This run uses the ASAP7 PDK with modified .lib files. The gates' delay, capacitance and power values were changed, so the results differ from those of the original ASAP7. The other PDK files (.lef, .gds, wire RC) are unchanged.

==> src/rtl/lvds_link_trainer_if.sv <==
// Link-trainer signal bundle between the NoC/bridge side and lvds_link_trainer.
// The trainer connects through the slave modport; the driving environment uses master.
interface lvds_link_trainer_if #(
  parameter int unsigned CNT_WIDTH = 8
);
  logic                 i_sync_complete;
  logic                 o_sync_generate;
  logic                 o_link_up;
  logic                 i_tx_req;
  logic                 o_tx_start;
  logic                 i_tx_done;
  logic                 o_tx_ack;
  logic                 o_tx_abort;
  logic [CNT_WIDTH-1:0] o_retrain_cnt;
  logic                 o_timeout;

  modport slave (
    input  i_sync_complete,
    input  i_tx_req,
    input  i_tx_done,
    output o_sync_generate,
    output o_link_up,
    output o_tx_start,
    output o_tx_ack,
    output o_tx_abort,
    output o_retrain_cnt,
    output o_timeout
  );

  modport master (
    output i_sync_complete,
    output i_tx_req,
    output i_tx_done,
    input  o_sync_generate,
    input  o_link_up,
    input  o_tx_start,
    input  o_tx_ack,
    input  o_tx_abort,
    input  o_retrain_cnt,
    input  o_timeout
  );
endinterface

==> src/rtl/lvds_link_trainer.sv <==
// LVDS link bring-up sequencer and tx start gating. Optional TRAIN timeout is enabled by
// defining LINK_TRAINER_TIMEOUT_EN; without it TRAIN waits indefinitely and o_timeout is 0.
module lvds_link_trainer #(
  parameter int unsigned STARTUP_CYCLES = 64,
  parameter int unsigned HOLD_CYCLES    = 256,
  parameter int unsigned TIMEOUT_CYCLES = 65536,
  parameter int unsigned SYNC_STAGES    = 2,
  parameter int unsigned CNT_WIDTH      = 8
) (
  input logic               i_clk,
  input logic               i_rst,
  lvds_link_trainer_if.slave link_io
);

  localparam int unsigned WaitW = $clog2(STARTUP_CYCLES + 1);
  localparam int unsigned HoldW = $clog2(HOLD_CYCLES + 1);

  typedef enum logic [1:0] {StWait, StTrain, StHold, StUp} state_e;

  state_e               state_q, state_d;
  logic [SYNC_STAGES-1:0] sync_q;
  logic                 sync_s;
  logic [WaitW-1:0]     wait_cnt_q, wait_cnt_d;
  logic [HoldW-1:0]     hold_cnt_q, hold_cnt_d;
  logic                 busy_q, busy_d;
  logic [CNT_WIDTH-1:0] retrain_q, retrain_d;
  logic                 ack_q, ack_d;
  logic                 abort_q, abort_d;
  logic                 link_up_q, sync_gen_q;
  logic                 tx_start;

`ifdef LINK_TRAINER_TIMEOUT_EN
  localparam int unsigned ToW = $clog2(TIMEOUT_CYCLES + 1);
  logic [ToW-1:0] to_cnt_q, to_cnt_d;
  logic           timeout_q, timeout_d;
`endif

  assign sync_s = sync_q[SYNC_STAGES-1];

  always_comb begin
    state_d    = state_q;
    wait_cnt_d = wait_cnt_q;
    hold_cnt_d = hold_cnt_q;
    busy_d     = busy_q;
    retrain_d  = retrain_q;
    ack_d      = 1'b0;
    abort_d    = 1'b0;
    tx_start   = 1'b0;
`ifdef LINK_TRAINER_TIMEOUT_EN
    to_cnt_d   = to_cnt_q;
    timeout_d  = 1'b0;
`endif
    unique case (state_q)
      StWait: begin
        if (wait_cnt_q == WaitW'(STARTUP_CYCLES - 1)) begin
          state_d = StTrain;
`ifdef LINK_TRAINER_TIMEOUT_EN
          to_cnt_d = '0;
`endif
        end else begin
          wait_cnt_d = wait_cnt_q + WaitW'(1);
        end
      end
      StTrain: begin
        if (sync_s) begin
          state_d    = StHold;
          hold_cnt_d = '0;
        end
`ifdef LINK_TRAINER_TIMEOUT_EN
        else if (to_cnt_q == ToW'(TIMEOUT_CYCLES - 1)) begin
          state_d    = StWait;
          wait_cnt_d = '0;
          timeout_d  = 1'b1;
        end else begin
          to_cnt_d = to_cnt_q + ToW'(1);
        end
`endif
      end
      StHold: begin
        // Partner lock is only trusted once sync_s stays high for the whole hold window
        if (!sync_s) begin
          state_d = StTrain;
`ifdef LINK_TRAINER_TIMEOUT_EN
          to_cnt_d = '0;
`endif
        end else if (hold_cnt_q == HoldW'(HOLD_CYCLES - 1)) begin
          state_d = StUp;
        end else begin
          hold_cnt_d = hold_cnt_q + HoldW'(1);
        end
      end
      StUp: begin
        if (!sync_s) begin
          // Loss of sync beats a coincident tx_done: the transfer is reported as aborted
          state_d = StTrain;
          busy_d  = 1'b0;
          abort_d = busy_q;
          if (retrain_q != '1) retrain_d = retrain_q + CNT_WIDTH'(1);
`ifdef LINK_TRAINER_TIMEOUT_EN
          to_cnt_d = '0;
`endif
        end else if (busy_q) begin
          if (link_io.i_tx_done) begin
            ack_d  = 1'b1;
            busy_d = 1'b0;
          end
        end else if (link_io.i_tx_req) begin
          tx_start = 1'b1;
          busy_d   = 1'b1;
        end
      end
      default: state_d = StWait;
    endcase
  end

  always_ff @(posedge i_clk or posedge i_rst) begin
    if (i_rst) begin
      state_q    <= StWait;
      sync_q     <= '0;
      wait_cnt_q <= '0;
      hold_cnt_q <= '0;
      busy_q     <= 1'b0;
      retrain_q  <= '0;
      ack_q      <= 1'b0;
      abort_q    <= 1'b0;
      link_up_q  <= 1'b0;
      sync_gen_q <= 1'b1;
    end else begin
      state_q    <= state_d;
      sync_q     <= {sync_q[SYNC_STAGES-2:0], link_io.i_sync_complete};
      wait_cnt_q <= wait_cnt_d;
      hold_cnt_q <= hold_cnt_d;
      busy_q     <= busy_d;
      retrain_q  <= retrain_d;
      ack_q      <= ack_d;
      abort_q    <= abort_d;
      link_up_q  <= (state_d == StUp);
      sync_gen_q <= (state_d != StUp);
    end
  end

`ifdef LINK_TRAINER_TIMEOUT_EN
  always_ff @(posedge i_clk or posedge i_rst) begin
    if (i_rst) begin
      to_cnt_q  <= '0;
      timeout_q <= 1'b0;
    end else begin
      to_cnt_q  <= to_cnt_d;
      timeout_q <= timeout_d;
    end
  end

  assign link_io.o_timeout = timeout_q;
`else
  assign link_io.o_timeout = 1'b0;
`endif

  assign link_io.o_sync_generate = sync_gen_q;
  assign link_io.o_link_up       = link_up_q;
  assign link_io.o_tx_start      = tx_start;
  assign link_io.o_tx_ack        = ack_q;
  assign link_io.o_tx_abort      = abort_q;
  assign link_io.o_retrain_cnt   = retrain_q;

endmodule

==> src/flat_wrapper.sv <==
// flat-port wrapper written by rule: the top's interface ports become plain ports
module lvds_link_trainer_flat 
#(
  parameter int unsigned STARTUP_CYCLES = 64,
  parameter int unsigned HOLD_CYCLES    = 256,
  parameter int unsigned TIMEOUT_CYCLES = 65536,
  parameter int unsigned SYNC_STAGES    = 2,
  parameter int unsigned CNT_WIDTH      = 8
)
  (i_clk, i_rst, link_io_i_sync_complete, link_io_i_tx_req, link_io_i_tx_done, link_io_o_sync_generate, link_io_o_link_up, link_io_o_tx_start, link_io_o_tx_ack, link_io_o_tx_abort, link_io_o_retrain_cnt, link_io_o_timeout);
  lvds_link_trainer_if #(.CNT_WIDTH(CNT_WIDTH)) link_io_i ();
  input logic i_clk;
  input logic i_rst;
  input wire logic [$bits(link_io_i.i_sync_complete)-1:0] link_io_i_sync_complete;
  input wire logic [$bits(link_io_i.i_tx_req)-1:0] link_io_i_tx_req;
  input wire logic [$bits(link_io_i.i_tx_done)-1:0] link_io_i_tx_done;
  output wire logic [$bits(link_io_i.o_sync_generate)-1:0] link_io_o_sync_generate;
  output wire logic [$bits(link_io_i.o_link_up)-1:0] link_io_o_link_up;
  output wire logic [$bits(link_io_i.o_tx_start)-1:0] link_io_o_tx_start;
  output wire logic [$bits(link_io_i.o_tx_ack)-1:0] link_io_o_tx_ack;
  output wire logic [$bits(link_io_i.o_tx_abort)-1:0] link_io_o_tx_abort;
  output wire logic [$bits(link_io_i.o_retrain_cnt)-1:0] link_io_o_retrain_cnt;
  output wire logic [$bits(link_io_i.o_timeout)-1:0] link_io_o_timeout;
  assign link_io_i.i_sync_complete = link_io_i_sync_complete;
  assign link_io_i.i_tx_req = link_io_i_tx_req;
  assign link_io_i.i_tx_done = link_io_i_tx_done;
  assign link_io_o_sync_generate = link_io_i.o_sync_generate;
  assign link_io_o_link_up = link_io_i.o_link_up;
  assign link_io_o_tx_start = link_io_i.o_tx_start;
  assign link_io_o_tx_ack = link_io_i.o_tx_ack;
  assign link_io_o_tx_abort = link_io_i.o_tx_abort;
  assign link_io_o_retrain_cnt = link_io_i.o_retrain_cnt;
  assign link_io_o_timeout = link_io_i.o_timeout;
  lvds_link_trainer #(.STARTUP_CYCLES(STARTUP_CYCLES), .HOLD_CYCLES(HOLD_CYCLES), .TIMEOUT_CYCLES(TIMEOUT_CYCLES), .SYNC_STAGES(SYNC_STAGES), .CNT_WIDTH(CNT_WIDTH)) u_core (.i_clk(i_clk), .i_rst(i_rst), .link_io(link_io_i));
endmodule
==> config.mk <==
export PLATFORM = asap7
export DESIGN_NAME = lvds_link_trainer_flat
export DESIGN_NICKNAME = d
export VERILOG_FILES = /design/src/rtl/lvds_link_trainer_if.sv /design/src/rtl/lvds_link_trainer.sv /design/src/flat_wrapper.sv
export SDC_FILE = /design/constraint.sdc
export NUM_CORES = 1
export LEC_CHECK = 0
export BC_NLDM_LIB_FILES = /design/modified/asap7sc7p5t_AO_RVT_FF_nldm_211120.lib /design/modified/asap7sc7p5t_INVBUF_RVT_FF_nldm_220122.lib /design/modified/asap7sc7p5t_OA_RVT_FF_nldm_211120.lib /design/modified/asap7sc7p5t_SIMPLE_RVT_FF_nldm_211120.lib /design/modified/asap7sc7p5t_SEQ_RVT_FF_nldm_220123.lib
export BUFFER_PORTS_ARGS = -buffer_cell BUFx2_ASAP7_75t_R
export CORE_ASPECT_RATIO = 0.5
export CORE_UTILIZATION = 45
export CORNER = BC
export DETAILED_ROUTE_END_ITERATION = 10
export PLACE_DENSITY = 0.79
export SETUP_SLACK_MARGIN = 30.0
export SYNTH_ARGS = -nofsm -noshare
export SYNTH_HDL_FRONTEND = slang
export SYNTH_SLANG_ARGS = --single-unit
==> constraint.sdc <==
# times in ps, capacitances in fF
create_clock -name i_clk -period 220 [get_ports i_clk]
set_input_delay 11 -clock i_clk [delete_from_list [all_inputs] [get_ports i_clk]]
set_output_delay 11 -clock i_clk [all_outputs]
set_load 2 [all_outputs]
==> asap7_excerpts/config.mk <==
# From asap7/config.mk (excerpt)
# The design's config.mk overrides what is set with ?=.
export DONT_USE_CELLS          = *x1p*_ASAP7* *xp*_ASAP7*
export DONT_USE_CELLS          += SDF* ICG*
export IO_PLACER_H             ?= M4
export IO_PLACER_V             ?= M5
export MIN_ROUTING_LAYER       ?= M2
export MIN_CLK_ROUTING_LAYER   ?= M4
export MAX_ROUTING_LAYER       ?= M7
==> asap7_excerpts/tech.lef <==
# From asap7/lef/asap7_tech_1x_201209.lef (excerpt)
LAYER M1
  TYPE ROUTING ;
  DIRECTION VERTICAL ;
  PITCH 0.036 ;
  WIDTH 0.018 ;
END M1
LAYER M2
  TYPE ROUTING ;
  DIRECTION HORIZONTAL ;
  WIDTH 0.018 ;
  PITCH 0.045 0.036 ;
END M2
LAYER M3
  TYPE ROUTING ;
  DIRECTION VERTICAL ;
  PITCH 0.036 ;
  WIDTH 0.018 ;
END M3
LAYER M4
  TYPE ROUTING ;
  DIRECTION HORIZONTAL ;
  PITCH 0.048 ;
  WIDTH 0.024 ;
END M4
LAYER M5
  TYPE ROUTING ;
  DIRECTION VERTICAL ;
  PITCH 0.048 ;
  WIDTH 0.024 ;
END M5
LAYER M6
  TYPE ROUTING ;
  DIRECTION HORIZONTAL ;
  PITCH 0.064 ;
  WIDTH 0.032 ;
END M6
LAYER M7
  TYPE ROUTING ;
  DIRECTION VERTICAL ;
  PITCH 0.064 ;
  WIDTH 0.032 ;
  TYPE ROUTING ;
  DIRECTION VERTICAL ;
END M7
# From asap7/lef/asap7sc7p5t_28_R_1x_220121a.lef (excerpt)
SITE asap7sc7p5t
  CLASS CORE ;
  SIZE 0.054 BY 0.270 ;
END asap7sc7p5t
==> asap7_excerpts/setRC.tcl <==
# From asap7/setRC.tcl (excerpt)
# Resistance in kohm and capacitance in fF, per um of wire. Final timing uses extracted values instead.
set_layer_rc -layer M2 -resistance 4.62311E-02 -capacitance 1.84542E-01
set_layer_rc -layer M3 -resistance 3.63251E-02 -capacitance 1.53955E-01
set_layer_rc -layer M4 -resistance 2.03083E-02 -capacitance 1.89434E-01
set_layer_rc -layer M5 -resistance 1.93005E-02 -capacitance 1.71593E-01
set_layer_rc -layer M6 -resistance 1.18619E-02 -capacitance 1.76146E-01
set_layer_rc -layer M7 -resistance 1.25311E-02 -capacitance 1.47030E-01
set_wire_rc -signal -resistance 3.23151E-02 -capacitance 1.73323E-01
set_wire_rc -clock -resistance 5.13971E-02 -capacitance 1.44549E-01
==> asap7_excerpts/modified/cells.lib <==
/* modified .lib (not the original values) */
/* Excerpt of the modified library that the flow read. Cells: for some kinds of gate, the type with
   the most instances after synthesis of run 1. Some cells of the worst setup path after layout of
   run 1 are included. Delay tables are given for some arcs of that path, cut to the rows and
   columns near its slews and loads. Further tables are examples, with their first few index points
   only. Units and nominal conditions, the same in each file, are given once. Everything else is
   left out. */
/* /design/modified/asap7sc7p5t_AO_RVT_FF_nldm_211120.lib (modified) */
library (asap7sc7p5t_AO_RVT_FF_nldm_211120) {
  delay_model : table_lookup;
  capacitive_load_unit (1,ff);
  leakage_power_unit : "1pW";
  time_unit : "1ps";
  voltage_unit : "1V";
  nom_voltage : 0.77;
  lu_table_template (delay_template_7x7_x1) {
    variable_1 : input_net_transition;
    variable_2 : total_output_net_capacitance;
  }
  cell (AO21x1_ASAP7_75t_R) {
    area : 0.08748;
    leakage_power () {
      value : 110.72;
    }
    pin (Y) {
      direction : output;
      function : "(A1 * A2) + (B)";
      timing () {
        related_pin : "A1";
        timing_sense : positive_unate;
        timing_type : combinational;
        cell_rise (delay_template_7x7_x1) {
          index_1 ("5, 10");
          index_2 ("0.72, 1.44, 2.88");
          values ( \
            "11.3211, 13.4096, 17.1504", \
            "12.1272, 14.2191, 17.9549" \
          );
        }
      }
    }
    pin (A1) {
      direction : input;
      capacitance : 0.582808;
    }
    pin (A2) {
      direction : input;
      capacitance : 0.596123;
    }
    pin (B) {
      direction : input;
      capacitance : 0.596395;
    }
  }
}
/* /design/modified/asap7sc7p5t_INVBUF_RVT_FF_nldm_220122.lib (modified) */
library (asap7sc7p5t_INVBUF_RVT_FF_nldm_211120) {
  lu_table_template (delay_template_7x7_x1) {
    variable_1 : input_net_transition;
    variable_2 : total_output_net_capacitance;
  }
  power_lut_template (power_template_7x7_x1) {
    variable_1 : input_transition_time;
    variable_2 : total_output_net_capacitance;
  }
  cell (BUFx3_ASAP7_75t_R) {
    area : 0.08748;
    leakage_power () {
      value : 120.028;
    }
    pin (Y) {
      direction : output;
      function : "A";
      timing () {
        related_pin : "A";
        timing_sense : positive_unate;
        timing_type : combinational;
        cell_rise (delay_template_7x7_x1) {
          index_1 ("5, 10, 20");
          index_2 ("1.44, 2.88");
          values ( \
            "10.4392, 11.9436", \
            "11.815, 13.2998", \
            "14.243, 15.7455" \
          );
        }
      }
    }
    pin (A) {
      direction : input;
      capacitance : 0.776735;
    }
  }
  cell (INVx1_ASAP7_75t_R) {
    area : 0.04374;
    leakage_power () {
      value : 31.3116;
    }
    pin (Y) {
      direction : output;
      function : "!A";
      timing () {
        related_pin : "A";
        timing_sense : negative_unate;
        timing_type : combinational;
        cell_rise (delay_template_7x7_x1) {
          index_1 ("5, 10");
          index_2 ("0.72, 1.44, 2.88");
          values ( \
            "7.05284, 9.73459, 14.9859", \
            "9.05991, 12.0182, 17.2458" \
          );
        }
      }
      internal_power () {
        related_pin : "A";
        rise_power (power_template_7x7_x1) {
          index_1 ("5, 10");
          index_2 ("0.72, 1.44, 2.88");
          values ( \
            "0.243538, 0.250821, 0.256798", \
            "0.234485, 0.238869, 0.243305" \
          );
        }
      }
    }
    pin (A) {
      direction : input;
      capacitance : 0.772599;
    }
  }
}
/* /design/modified/asap7sc7p5t_OA_RVT_FF_nldm_211120.lib (modified) */
library (asap7sc7p5t_OA_RVT_FF_nldm_211120) {
  lu_table_template (delay_template_7x7_x1) {
    variable_1 : input_net_transition;
    variable_2 : total_output_net_capacitance;
  }
  cell (OA21x2_ASAP7_75t_R) {
    area : 0.10206;
    leakage_power () {
      value : 120.761;
    }
    pin (Y) {
      direction : output;
      function : "(A1 * B) + (A2 * B)";
      timing () {
        related_pin : "A1";
        timing_sense : positive_unate;
        timing_type : combinational;
        cell_rise (delay_template_7x7_x1) {
          index_1 ("5, 10");
          index_2 ("1.44, 2.88, 5.76");
          values ( \
            "15.7801, 18.3333, 22.7067", \
            "17.2546, 19.8084, 24.1784" \
          );
        }
      }
    }
    pin (A1) {
      direction : input;
      capacitance : 0.562705;
    }
    pin (A2) {
      direction : input;
      capacitance : 0.590126;
    }
    pin (B) {
      direction : input;
      capacitance : 0.579052;
    }
  }
}
/* /design/modified/asap7sc7p5t_SIMPLE_RVT_FF_nldm_211120.lib (modified) */
library (asap7sc7p5t_SIMPLE_RVT_FF_nldm_250407) {
  lu_table_template (delay_template_7x7) {
    variable_1 : input_net_transition;
    variable_2 : total_output_net_capacitance;
  }
  power_lut_template (power_template_7x7) {
    variable_1 : input_transition_time;
    variable_2 : total_output_net_capacitance;
  }
  cell (AND2x2_ASAP7_75t_R) {
    area : 0.08748;
    cell_leakage_power : 112.409;
    leakage_power () {
      value : 112.409;
    }
    pin (Y) {
      direction : output;
      function : "(A * B)";
    }
    pin (A) {
      direction : input;
      capacitance : 0.576838;
    }
    pin (B) {
      direction : input;
      capacitance : 0.588551;
    }
  }
  cell (AND2x4_ASAP7_75t_R) {
    area : 0.1458;
    pin (Y) {
      direction : output;
      function : "(A * B)";
      timing () {
        related_pin : "B";
        timing_sense : positive_unate;
        timing_type : combinational;
        cell_fall (delay_template_7x7) {
          index_1 ("5, 10, 20, 40");
          index_2 ("2.88, 5.76");
          values ( \
            "18.6395, 21.7265", \
            "20.9321, 24.0141", \
            "25.2776, 28.3591", \
            "31.7566, 35.0063" \
          );
        }
      }
    }
    pin (A) {
      direction : input;
      capacitance : 1.15086;
    }
    pin (B) {
      direction : input;
      capacitance : 1.10905;
    }
  }
  cell (NAND2x1_ASAP7_75t_R) {
    area : 0.08748;
    cell_leakage_power : 72.2926;
    leakage_power () {
      value : 72.2926;
    }
    pin (Y) {
      direction : output;
      function : "(!A) + (!B)";
      timing () {
        related_pin : "A";
        timing_sense : negative_unate;
        timing_type : combinational;
        cell_rise (delay_template_7x7) {
          index_1 ("5, 10, 20");
          index_2 ("0.72, 1.44");
          values ( \
            "9.22838, 11.6111", \
            "11.1788, 13.5758", \
            "14.6302, 17.4822" \
          );
        }
      }
      internal_power () {
        related_pin : "B";
        rise_power (power_template_7x7) {
          index_1 ("5, 10");
          index_2 ("0.72, 1.44, 2.88");
          values ( \
            "0.303021, 0.3313, 0.357174", \
            "0.276373, 0.300908, 0.329445" \
          );
        }
      }
    }
    pin (A) {
      direction : input;
      capacitance : 1.44583;
    }
    pin (B) {
      direction : input;
      capacitance : 1.44794;
    }
  }
  cell (NOR2x1_ASAP7_75t_R) {
    area : 0.08748;
    cell_leakage_power : 55.9649;
    leakage_power () {
      value : 55.9649;
    }
    pin (Y) {
      direction : output;
      function : "(!A * !B)";
      timing () {
        related_pin : "A";
        timing_sense : negative_unate;
        timing_type : combinational;
        cell_rise (delay_template_7x7) {
          index_1 ("5, 10, 20");
          index_2 ("0.72, 1.44");
          values ( \
            "6.6585, 8.51233", \
            "7.85451, 9.76751", \
            "9.39535, 11.6762" \
          );
        }
      }
    }
    pin (A) {
      direction : input;
      capacitance : 1.12212;
    }
    pin (B) {
      direction : input;
      capacitance : 1.13732;
    }
  }
  cell (OR3x1_ASAP7_75t_R) {
    area : 0.08748;
    cell_leakage_power : 64.798;
    leakage_power () {
      value : 64.798;
    }
    pin (Y) {
      direction : output;
      function : "(A) + (B) + (C)";
      timing () {
        related_pin : "C";
        timing_sense : positive_unate;
        timing_type : combinational;
        cell_fall (delay_template_7x7) {
          index_1 ("20, 40, 80");
          index_2 ("0.72, 1.44");
          values ( \
            "26.8022, 29.8674", \
            "29.8636, 33.0299", \
            "34.6426, 37.9384" \
          );
        }
      }
    }
    pin (A) {
      direction : input;
      capacitance : 0.673306;
    }
    pin (B) {
      direction : input;
      capacitance : 0.631583;
    }
    pin (C) {
      direction : input;
      capacitance : 0.665656;
    }
  }
  cell (OR5x1_ASAP7_75t_R) {
    area : 0.11664;
    pin (Y) {
      direction : output;
      function : "(A) + (B) + (C) + (D) + (E)";
      timing () {
        related_pin : "B";
        timing_sense : positive_unate;
        timing_type : combinational;
        cell_fall (delay_template_7x7) {
          index_1 ("10, 20, 40");
          index_2 ("2.88, 5.76");
          values ( \
            "44.2796, 54.4709", \
            "46.7501, 56.9628", \
            "51.716, 61.9592" \
          );
        }
      }
      timing () {
        related_pin : "E";
        timing_sense : positive_unate;
        timing_type : combinational;
        cell_fall (delay_template_7x7) {
          index_1 ("20, 40");
          index_2 ("0.72, 1.44, 2.88");
          values ( \
            "40.558, 44.3616, 50.548", \
            "43.4112, 47.2326, 53.4253" \
          );
        }
      }
    }
    pin (A) {
      direction : input;
      capacitance : 0.58436;
    }
    pin (B) {
      direction : input;
      capacitance : 0.538152;
    }
    pin (C) {
      direction : input;
      capacitance : 0.536088;
    }
    pin (D) {
      direction : input;
      capacitance : 0.536506;
    }
    pin (E) {
      direction : input;
      capacitance : 0.578498;
    }
  }
  cell (TIEHIx1_ASAP7_75t_R) {
    area : 0.04374;
    cell_leakage_power : 0.743768;
    leakage_power () {
      value : 0.743768;
    }
    pin (H) {
      direction : output;
      function : "1";
    }
  }
  cell (XNOR2x2_ASAP7_75t_R) {
    area : 0.16038;
    cell_leakage_power : 125.036;
    leakage_power () {
      value : 125.036;
    }
    pin (Y) {
      direction : output;
      function : "(A * B) + (!A * !B)";
      timing () {
        related_pin : "A";
        timing_sense : non_unate;
        timing_type : combinational;
        cell_rise (delay_template_7x7) {
          index_1 ("5, 10, 20");
          index_2 ("1.44, 2.88, 5.76");
          values ( \
            "25.5044, 28.2933, 33.3004", \
            "26.9256, 29.7211, 34.7231", \
            "29.4129, 32.2048, 37.2198" \
          );
        }
      }
    }
    pin (A) {
      direction : input;
      capacitance : 1.08224;
    }
    pin (B) {
      direction : input;
      capacitance : 1.01434;
    }
  }
}
/* /design/modified/asap7sc7p5t_SEQ_RVT_FF_nldm_220123.lib (modified) */
library (asap7sc7p5t_SEQ_RVT_FF_nldm_220123) {
  lu_table_template (delay_template_7x7) {
    variable_1 : input_net_transition;
    variable_2 : total_output_net_capacitance;
  }
  power_lut_template (passive_power_template_7x1) {
    variable_1 : input_transition_time;
  }
  cell (DFFASRHQNx1_ASAP7_75t_R) {
    area : 0.37908;
    leakage_power () {
      value : 284.1;
    }
    pin (QN) {
      direction : output;
      function : "IQN";
      timing () {
        related_pin : "CLK";
        timing_sense : non_unate;
        timing_type : rising_edge;
        cell_fall (delay_template_7x7) {
          index_1 ("5, 10, 20");
          index_2 ("1.44, 2.88, 5.76");
          values ( \
            "42.4627, 49.0944, 59.2094", \
            "44.0768, 50.7092, 60.8211", \
            "47.0126, 53.6541, 63.7665" \
          );
        }
      }
    }
    pin (CLK) {
      direction : input;
      capacitance : 0.452837;
      internal_power () {
        when : "(!D * !RESETN * !SETN * !QN)";
        rise_power (passive_power_template_7x1) {
          index_1 ("5, 10, 20");
          values ( \
            "0.565305, 0.557125, 0.549203" \
          );
        }
      }
    }
    pin (D) {
      direction : input;
      capacitance : 0.561086;
    }
    pin (RESETN) {
      direction : input;
      capacitance : 0.722618;
    }
    pin (SETN) {
      direction : input;
      capacitance : 1.04801;
    }
    ff (IQN,IQNN) {
      clear : "!SETN";
      clocked_on : "CLK";
      next_state : "!D";
      preset : "!RESETN";
    }
  }
}
# results with the modified .lib
Cells and area after synthesis of run 1, for the excerpt's cell types --
Cells by type:
- DFFASRHQNx1 | count 33, area of all instances 12.510 um2
- INVx1 | count 29, area of all instances 1.268 um2
- NAND2x1 | count 15, area of all instances 1.312 um2
- OA21x2 | count 10, area of all instances 1.021 um2
- NOR2x1 | count 9, area of all instances 0.787 um2
- OR3x1 | count 9, area of all instances 0.787 um2
- OR5x1 | count 6, area of all instances 0.700 um2
- AND2x2 | count 6, area of all instances 0.525 um2
- XNOR2x2 | count 3, area of all instances 0.481 um2
- AO21x1 | count 3, area of all instances 0.262 um2
- BUFx3 | count 3, area of all instances 0.262 um2
- AND2x4 | count 1, area of all instances 0.146 um2
- TIEHIx1 | count 1, area of all instances 0.044 um2
- other types (18) | count 42, area of all instances 5.059 um2
- all cells | count 170, area of all instances 25.165 um2

Cell delays on the worst setup path of the routed design of run 1 --
Loads are pin plus wire capacitance. Wire resistance can move a delay away from a plain table lookup.
Launch: path type register to register, launch clock arrival 33.5 ps
Arc by arc:
- DFFASRHQNx1 | timing arc CLK to QN, edges rise to fall, input wire delay 0.0 ps, slew at the input 19.2 ps, fanout 2, load 1.60 fF, arc delay 47.4 ps
- OR5x1 | timing arc E to Y, edges fall to fall, input wire delay 0.1 ps, slew at the input 21.1 ps, fanout 2, load 1.84 fF, arc delay 46.2 ps
- OR5x1 | timing arc B to Y, edges fall to fall, input wire delay 0.2 ps, slew at the input 21.3 ps, fanout 4, load 4.03 fF, arc delay 50.9 ps
- OR3x1 | timing arc C to Y, edges fall to fall, input wire delay 0.5 ps, slew at the input 35.6 ps, fanout 1, load 1.24 fF, arc delay 31.4 ps
- AND2x4 | timing arc B to Y, edges fall to fall, input wire delay 0.1 ps, slew at the input 14.4 ps, fanout 1, load 0.99 fF, arc delay 20.8 ps
End of the path: arrival 231.2 ps, data required time 250.1 ps, setup slack 18.9 ps

# results with the modified .lib
==> out/qor.csv, run 1 <==
metric;value;unit
fin_setup_tns;0;ps
dr_wl_m3;216;µm
synth_commonest_cells;33 x DFFASRHQNx1, 29 x INVx1, 15 x NAND2x1;
wl_m4;38;µm
async_flop_share;1.000;
antenna_cells;0;
worst-setup-path-type;register to register;
worst_hold_slack;2.559;ps
grt_pass1_vias;1735;
grtUsageTotal;0.06096;
reg2reg_depth;4;
drive_above_1_share;0.3826;
rr_startpoint;u_core.link_io.o_retrain_cnt[1];
setup_viol;0;
viasPerCell;6.083;
synth_top_cell_area_share;0.4971;
yosys_warnings;1;
status;finished, final reports clean;
dieHeight;7.288;µm
synthCells;170;
clock_path_buffers;2;
synth.area.top_cells;DFFASRHQNx1 50%, NAND2x1 5.2%, INVx1 5.0%;
skew;2.829;ps
core_area;54.02;µm²
post_dp_cell_area;30.33;µm²
cp-end-kind;register;
htree_levels;2;
ios;19;
final_max_slew_viol_count;0;
cp-start-kind;register;
drv_cap;0;
cts_tree;built;
dr_total_vias;1837;
critPathLaunch;u_core.link_io.o_retrain_cnt[1];
drc;0;
cp_max_fo;4;
fmax;4972;MHz
area_growth;30.48;%
clk_pin_slew_worst_paths;19;ps
die_x;12.58;µm
synth_area;25.17;µm²
synth_cell_types;31;
yosys_most_used_dff;DFFASRHQNx1;
numCtsBuffers;5;
start_util;0.4659;
gr-total-overflow;0;
rsz0062_at_grt;true;
power.total;371.1;µW
ir_worst_vdd;4.274;mV
worst_pin_slew;89.78;ps
wl_per_cell;1.427;µm
die_area;91.65;µm²
yosysMostFrequentCell;DFFASRHQNx1;
total_leakage_power;0.02060;µW
port_buffers;17;
drtIter0Drc;55;
grt_pass1_wl;719;µm
rrSetupSlack;19;ps
cts-root-buf;BUFx2;
final_net_count;268;
routed_wl;431;µm
ys_ff_latch;33;
min_period;201.1;ps
dpl.hpwl;314.6;µm
fin_crit_sh;0.9142;
ant_nets;0;
fillCellCount;273;
timing.final.hold_violations;0;
clock_latency;34;ps
rows;19;
fin_area;32.83;µm²
syn_avg_cell_area;0.1480;µm²
pwr_density_cell;11300;nW/µm²
holdCritPathClass;input pin to register;
critPathCapture;u_core.link_io.o_retrain_cnt[6];
dr.pass1.iters;3;
worstPathRequired;250;ps
regToRegEndpoint;u_core.link_io.o_retrain_cnt[6];
yosysSeqAreaShare;0.4971;
cts_sinks;33;
arrival;231;ps
place_congestion;0.5447;
yosysTopAreaCell;DFFASRHQNx1;
slew_headroom;0.7195;
m2Wirelength;157;µm
grt_max_degree;24;
state kept, by name, summed over array words and instances, names as in the netlist:
name,flops
u_core.hold_cnt_q,9
u_core.link_io.o_retrain_cnt,8
u_core.wait_cnt_q,7
u_core.state_q,2
u_core.sync_q,2
u_core.busy_q,1
u_core.link_io.o_link_up,1
u_core.link_io.o_sync_generate,1
u_core.link_io.o_tx_abort,1
u_core.link_io.o_tx_ack,1
how the worst min path moves through the flow:
| stage | from | to | cells after the start |
|---|---|---|---|
| 3_5_place_dp | link_io_i_sync_complete | u_core.sync_q[0] | 1 |
| 5_1_grt | link_io_i_tx_done | u_core.busy_q | 4 |
| 4_1_cts | link_io_i_tx_done | u_core.busy_q | 4 |
| 3_3_place_gp | link_io_i_sync_complete | u_core.sync_q[0] | 1 |
| 2_1_floorplan | link_io_i_sync_complete | u_core.sync_q[0] | 0 |
| 6_report | link_io_i_tx_done | u_core.busy_q | 4 |
metal layers:
layer | GRT usage | share of wire | up-vias
M1 | - | - | 728
M2 | 0.1262 | 0.36 | 991
M3 | 0.1283 | 0.50 | 97
M4 | 0.02050 | 0.088 | 21
M5 | 0.02427 | 0.044 | 0
M6 | 0 | 0 | 0
M7 | 0 | 0 | -
where the power goes:
part           switching [µW]  leakage [µW]  internal [µW]
combinational            12.1        0.0151           5.70
sequential              0.360       0.00515            227
clock                    73.6      0.000303           52.5
total                    86.1        0.0206            285
critical path: stages, from the launching register on:
cell         delay (ps)
DFFASRHQNx1          47
OR5x1                46
OR5x1                51
OR3x1                31
AND2x4               21
layout by cell type, fill, tap and decap left out, drive strengths merged:
| cell type | count |
|---|---|
| XOR2 | 2 |
| INV | 31 |
| OA22 | 1 |
| OR2 | 2 |
| OAI21 | 6 |
| OR3 | 9 |
| OR5 | 6 |
| AND3 | 2 |
| AND2 | 7 |
| NAND2 | 15 |
| OAI22 | 3 |
| DFFASRHQN | 33 |
| OA211 | 5 |
| NAND3 | 1 |
| NOR3 | 3 |
| OA222 | 1 |
| TIELO | 1 |
| XNOR2 | 3 |
| BUF | 64 |
| NOR2 | 9 |
| OR4 | 9 |
| AO221 | 1 |
| TIEHI | 33 |
| OA21 | 10 |
| AOI22 | 2 |
| AND4 | 1 |
| AOI21 | 1 |
| AO21 | 3 |
final cells by class:
class / count / area (µm²) / share of cell area
flip-flops and latches: 33 / 12.51 / 0.3810
well taps: 38 / 1.108 / 0.03375
repair buffers: 58 / 4.811 / 0.1465
clock inverters: 2 / 0.1166 / 0.003552
tie cells: 34 / 1.487 / 0.04529
multi-input cells: 102 / 11.10 / 0.3379
clock buffers: 6 / 0.4374 / 0.01332
inverters: 29 / 1.268 / 0.03863
timing repair:
action | CTS | global route
hold buffers | 5 | 0
setup endpoints to repair | 21 | 18
pin swaps | 8 | 3
resized for setup | 2 | 1
hold endpoints to repair | 11 | 0
setup buffers | 9 | 7
gates cloned | 0 | 0
per-stage QoR:
step,setup WS [ps],utilization,instances
finish,18.87,0.6078,302
global route,15.59,0.6078,302
detailed placement,15.24,0.5614,273
CTS,16.93,0.5954,295
floorplan,-4.472,-,202
global placement,15.97,0.5614,273
cell families after synthesis:
logic type / count (synthesis) / share of synthesized area
buffers and inverters: 33 / 0.06373
xor gates and xnor gates: 5 / 0.03187
and+or+nand+nor: 64 / 0.2497
AOI/OAI and AO/OA: 33 / 0.1541
DFF: 33 / 0.4971
other: 2 / 0.003476
Note: power is estimated with default switching activity, not from simulation.
==> inputs of run 2 (changes only) <==
- CORE_ASPECT_RATIO: 0.5 -> default
# results with the modified .lib
==> out/qor.csv, run 2 (synthesized netlist as in run 1, its figures left out) <==
metric;value;unit;change
drc;0;;unchanged
cp_max_fo;4;;unchanged
place_congestion;0.5427;;-0.37%
drive_above_1_share;0.3721;;-0.01048
regArea;12.51;µm²;unchanged
cts_sinks;33;;unchanged
worstPathRequired;251;ps;about the same
wl_m4;30;µm;-21%
timing.final.hold_violations;0;;unchanged
cts_tree;built;;
drtIter0Drc;28;;-49%
cts-root-buf;BUFx2;;
drv_cap;0;;unchanged
dpl.hpwl;327.8;µm;+4.2%
viasPerCell;5.843;;-3.9%
ios;19;;unchanged
ir_worst_vdd;2.735;mV;-36%
rrSetupSlack;21;ps;+2 ps
worst-setup-path-type;register to register;;
dieHeight;9.478;µm;+30%
multi_input_area;11.21;µm²;+1.1%
die_x;9.478;µm;-25%
pwr_density_cell;12770;nW/µm²;+13%
slew_headroom;0.7018;;-0.01768
cp-end-kind;register;;
fin_crit_sh;0.9044;;-0.009852
largest_reg_flops;9;;unchanged
gr-total-overflow;0;;unchanged
total_leakage_power;0.01996;µW;-3.1%
cp-start-kind;register;;
grt_pass1_wl;757;µm;+5.3%
clock_path_buffers;2;;unchanged
clock_latency;34;ps;about the same
dr_wl_m3;231;µm;+6.9%
grt_pass1_vias;1747;;+0.69%
ant_nets;0;;unchanged
die_area;89.83;µm²;-2.0%
rows;27;;+8
area_growth;31.63;%;
final_cell_mix;33 x DFFASRHQNx1, 33 x TIEHIx1, 29 x INVx1, 29 x BUFx3, 28 x BUFx2;;
combPwrFrac;0.044;;-0.004
p_clk_frac;0.419;;+0.079
seq_power_share;0.537;;-0.075
swShare;0.1986;;-0.03330
routed_wl;436;µm;+1.2%
fin_util;0.6098;;+0.001942
clk_pin_slew_worst_paths;19;ps;about the same
skew;2.691;ps;-0.1385 ps
min_period;199.0;ps;-2.167 ps
grt_max_degree;13;;-46%
htree_levels;2;;unchanged
holdCritPathClass;input pin to register;;
setup_viol;0;;unchanged
top_register;u_core.hold_cnt_q;;
numCtsBuffers;5;;unchanged
internal_power;339.1;µW;+19%
port_buffers;17;;unchanged
final_max_slew_viol_count;0;;unchanged
wl_per_cell;1.397;µm;-2.1%
antenna_cells;0;;unchanged
dr_total_vias;1823;;-0.76%
core_area;54.33;µm²;+0.57%
rsz0062_at_grt;true;;
power.total;423.2;µW;+14%
final_net_count;262;;-2.2%
status;finished, final reports clean;;
fmax;5026;MHz;+1.1%
switchingPower;84.04;µW;-2.4%
arrival;230;ps;-2 ps
worst_pin_slew;95.43;ps;+5.658 ps
start_util;0.4632;;-0.002624
m2Wirelength;155;µm;-1.3%
fillCellCount;269;;-1.5%
grtUsageTotal;0.06665;;+0.005693
dr.pass1.iters;3;;unchanged
-- run 2: area by class of cell --
class                           instances  share of cell area
Sequential cell                        33              0.3776
Multi-Input combinational cell        102              0.3385
Timing Repair Buffer                   52              0.1294
Tap cell                               54             0.04754
Tie cell                               34             0.04489
Inverter                               29             0.03829
Clock buffer                            8             0.02377
-- run 2: per-layer routing --
| metal | vias up | share of wire | GRT usage |
|---|---|---|---|
| M4 | 19 | 0.069 | 0.02220 |
| M5 | 0 | 0.039 | 0.02513 |
| M7 | - | 0 | 0 |
| M2 | 1007 | 0.36 | 0.1371 |
| M1 | 716 | - | - |
| M6 | 0 | 0 | 0 |
| M3 | 81 | 0.53 | 0.1402 |
-- run 2: path summary, 6_finish.rpt --
path                                                  from                               to  depth (start not counted)
max                        u_core.link_io.o_retrain_cnt[4]  u_core.link_io.o_retrain_cnt[6]                          4
min                                       link_io_i_tx_req                    u_core.busy_q                          3
max reg2reg                u_core.link_io.o_retrain_cnt[4]  u_core.link_io.o_retrain_cnt[6]                          4
min reg2reg                               u_core.sync_q[0]                 u_core.sync_q[1]                          1
max in group asynchronous                            i_rst             u_core.hold_cnt_q[6]                          4
min in group asynchronous                            i_rst  u_core.link_io.o_retrain_cnt[7]                          3
-- run 2: what timing repair did --
item,CTS,global route
pin swaps,6,2
setup endpoints to repair,21,20
setup buffers,8,2
resized for setup,1,4
hold buffers,5,0
cloned,0,0
endpoints found under the hold margin,11,0
-- run 2: worst max-delay path, cell delays in order, from the launching register on --
cell         delay (ps)
DFFASRHQNx1          53
OR5x1                40
OR5x1                51
OR3x1                31
AND2x4               20
-- run 2: through the flow --
step / cells / worst slack [ps] / hold WS (ps) / instance area [µm²] / setup TNS (ps)
floorplan: 202 / -4.472 / 0.5295 / 26.56 / -10.50
finish: 312 / 21.04 / 3.101 / 33.13 / 0
global route: 312 / 16.91 / 0.3438 / 33.13 / 0
global placement: 289 / 20.09 / 10.48 / 30.85 / 0
detailed placement: 289 / 18.66 / 10.51 / 30.85 / 0
CTS: 310 / 18.67 / 0.8985 / 32.76 / 0
-- run 2: power groups by stage --
| stage | Sequential (µW) | Combinational, µW | Clock (µW) |
|---|---|---|---|
| floorplan | 235 | 9.76 | 0 |
| global placement | 234 | 15.6 | 0 |
| detailed placement | 234 | 15.8 | 0 |
| CTS | 227 | 18.4 | 179 |
| global route | 227 | 20.0 | 185 |
| finish | 227 | 18.6 | 177 |
==> inputs of run 3 (changes only) <==
==> constraint.sdc (replaced) <==
# times in ps, capacitances in fF
create_clock -name i_clk -period 220 [get_ports i_clk]
set_input_delay 44 -clock i_clk [delete_from_list [all_inputs] [get_ports i_clk]]
set_output_delay 44 -clock i_clk [all_outputs]
set_load 2 [all_outputs]
# results with the modified .lib
==> out/qor.csv, run 3 (synthesized netlist as in run 1, its figures left out) <==
metric;value;unit;change
post_dp_cell_area;30.97;µm²;+0.38%
area_growth;33.89;%;
total_leakage_power;0.02127;µW;+6.6%
hold_depth;1;;-2
clock_latency;34;ps;about the same
final_net_count;269;;+2.7%
rows;27;;unchanged
worst_pin_slew;49.62;ps;-45.81 ps
cp_max_fo;3;;-1
start_util;0.4632;;unchanged
drc;0;;unchanged
whs_endpoint;u_core.sync_q[0];;
die_area;89.83;µm²;unchanged
cts-root-buf;BUFx2;;
viasPerCell;6.003;;+2.7%
fin_area;33.69;µm²;+1.7%
clock_path_buffers;2;;unchanged
timing.final.hold_violations;0;;unchanged
dr.pass1.iters;3;;unchanged
arrival;163;ps;-67 ps
cp-end-kind;primary output;;
htree_levels;2;;unchanged
worstPathRequired;176;ps;-75 ps
ant_nets;0;;unchanged
min_period;206.8;ps;+7.836 ps
grt_pass1_vias;1724;;-1.3%
dr_total_vias;1915;;+5.0%
rrSetupSlack;20;ps;about the same
grt_max_degree;21;;+8
cp-start-kind;register;;
grtUsageTotal;0.07145;;+0.004802
wl_per_cell;1.549;µm;+11%
cp_num_buf_inv;2;;+2
hold_buffers;0;;-5
status;finished, final reports clean;;
drtIter0Drc;42;;+50%
fmax;4836;MHz;-3.8%
wl_m4;52;µm;+73%
numCtsBuffers;5;;unchanged
port_buffers;17;;unchanged
final_cell_mix;42 x BUFx3, 33 x DFFASRHQNx1, 33 x TIEHIx1;;
dr_wl_m3;268;µm;+16%
fin_util;0.6202;;+0.01047
cp_slowest_cell;DFFASRHQNx1;;
m2Wirelength;154;µm;-0.65%
place_congestion;0.5372;;-1.0%
critical_path.top_delay_family;flip-flops;;
skew;2.736;ps;+0.04550 ps
rr_startpoint;u_core.link_io.o_retrain_cnt[3];;
max_stage_delay;51;ps;-2 ps
die_x;9.478;µm;unchanged
setup_viol;0;;unchanged
ios;19;;unchanged
gr-total-overflow;0;;unchanged
worst_hold_slack;5.134;ps;+2.033 ps
reg2reg_depth;4;;unchanged
mostFrequentLayoutCell;BUFx3;;
regToRegEndpoint;u_core.link_io.o_retrain_cnt[6];;
fin_setup_tns;0;ps;unchanged
holdCritStartpoint;link_io_i_sync_complete;;
cts_sinks;33;;unchanged
crit_chain;BUFx6f > NOR2x2 > AND4x1 > BUFx3;;
routed_wl;494;µm;+13%
dpl.hpwl;345.9;µm;+5.5%
holdCritPathClass;input pin to register;;
antenna_cells;0;;unchanged
final_max_slew_viol_count;0;;unchanged
dieHeight;9.478;µm;unchanged
slew_headroom;0.8449;;+0.1432
clk_pin_slew_worst_paths;19;ps;about the same
rsz0062_at_grt;true;;
drive_above_1_share;0.3962;;+0.02413
cts_tree;built;;
grt_pass1_wl;791;µm;+4.5%
drv_cap;0;;unchanged
top_register;u_core.hold_cnt_q;;
ir_worst_vdd;3.230;mV;+18%
largest_reg_flops;9;;unchanged
core_area;54.33;µm²;unchanged
worst-setup-path-type;register to primary output;;
pwr_density_cell;11730;nW/µm²;-8.2%
fin_crit_sh;0.9400;;+0.03562
==> run 3: changes by cell type in the layout (fill, tap and decap cells not counted), moves of 2 or more <==
cell / before / now
BUFx3: 29 / 42
BUFx2: 28 / 21
INVx1: 29 / 27
INVx2: 0 / 2
==> run 3: worst max path at each step <==
stage	from	to	slack, ps	cells past startpoint
after floorplan	u_core.hold_cnt_q[1]	u_core.hold_cnt_q[1]	-4	5
after global placement	u_core.hold_cnt_q[3]	u_core.hold_cnt_q[4]	14	5
after detailed placement	u_core.hold_cnt_q[1]	u_core.hold_cnt_q[4]	12	5
after CTS	u_core.sync_q[1]	link_io_o_tx_start	13	3
after global routing	u_core.sync_q[1]	link_io_o_tx_start	7	3
final	u_core.state_q[1]	link_io_o_tx_start	13	4
==> run 3: worst register-to-register path: cells and delay by family, from the launching register on <==
family           cells  stage delay, ps
AND/OR/NAND/NOR      4             149
flip-flops           1              48
==> run 3: per-stage QoR <==
stage / setup slack, ps / total power, µW / cells
after CTS: 12.80 / 395.5 / 311
after floorplan: -4.472 / 244.7 / 202
after global routing: 7.166 / 403.3 / 319
after detailed placement: 11.71 / 249.5 / 291
final: 13.20 / 395.1 / 319
after global placement: 13.73 / 249.3 / 291
==> run 3: power by group <==
| part | total, µW | internal [µW] | switching [µW] |
|---|---|---|---|
| combinational | 16.8 | 4.91 | 11.9 |
| clock | 151 | 77.7 | 73.1 |
| sequential | 227 | 227 | 0.426 |
| total | 395 | 310 | 85.5 |
==> run 3: final cells by class <==
type	instances	area (µm²)
timing repair buffer	59	4.986
sequential	33	12.51
multi-input combinational	102	11.17
clock buffer	7	0.5978
tie	34	1.487
inverter	29	1.312
tap	54	1.575
fill	262	20.63
clock inverter	1	0.05832
==> run 3: what timing repair did <==
item / CTS / global route
resized for setup: 8 / 2
setup endpoints to repair: 21 / 18
pin swaps: 4 / 11
setup buffers: 12 / 8
==> run 3: layer usage <==
metal  vias up  global-route usage  share of wire
M3         120              0.1534           0.54
M5           0             0.02465          0.036
M7           -                   0              0
M1         730                   -              -
M6           0                   0              0
M4          23             0.02544           0.11
M2        1042              0.1436           0.31
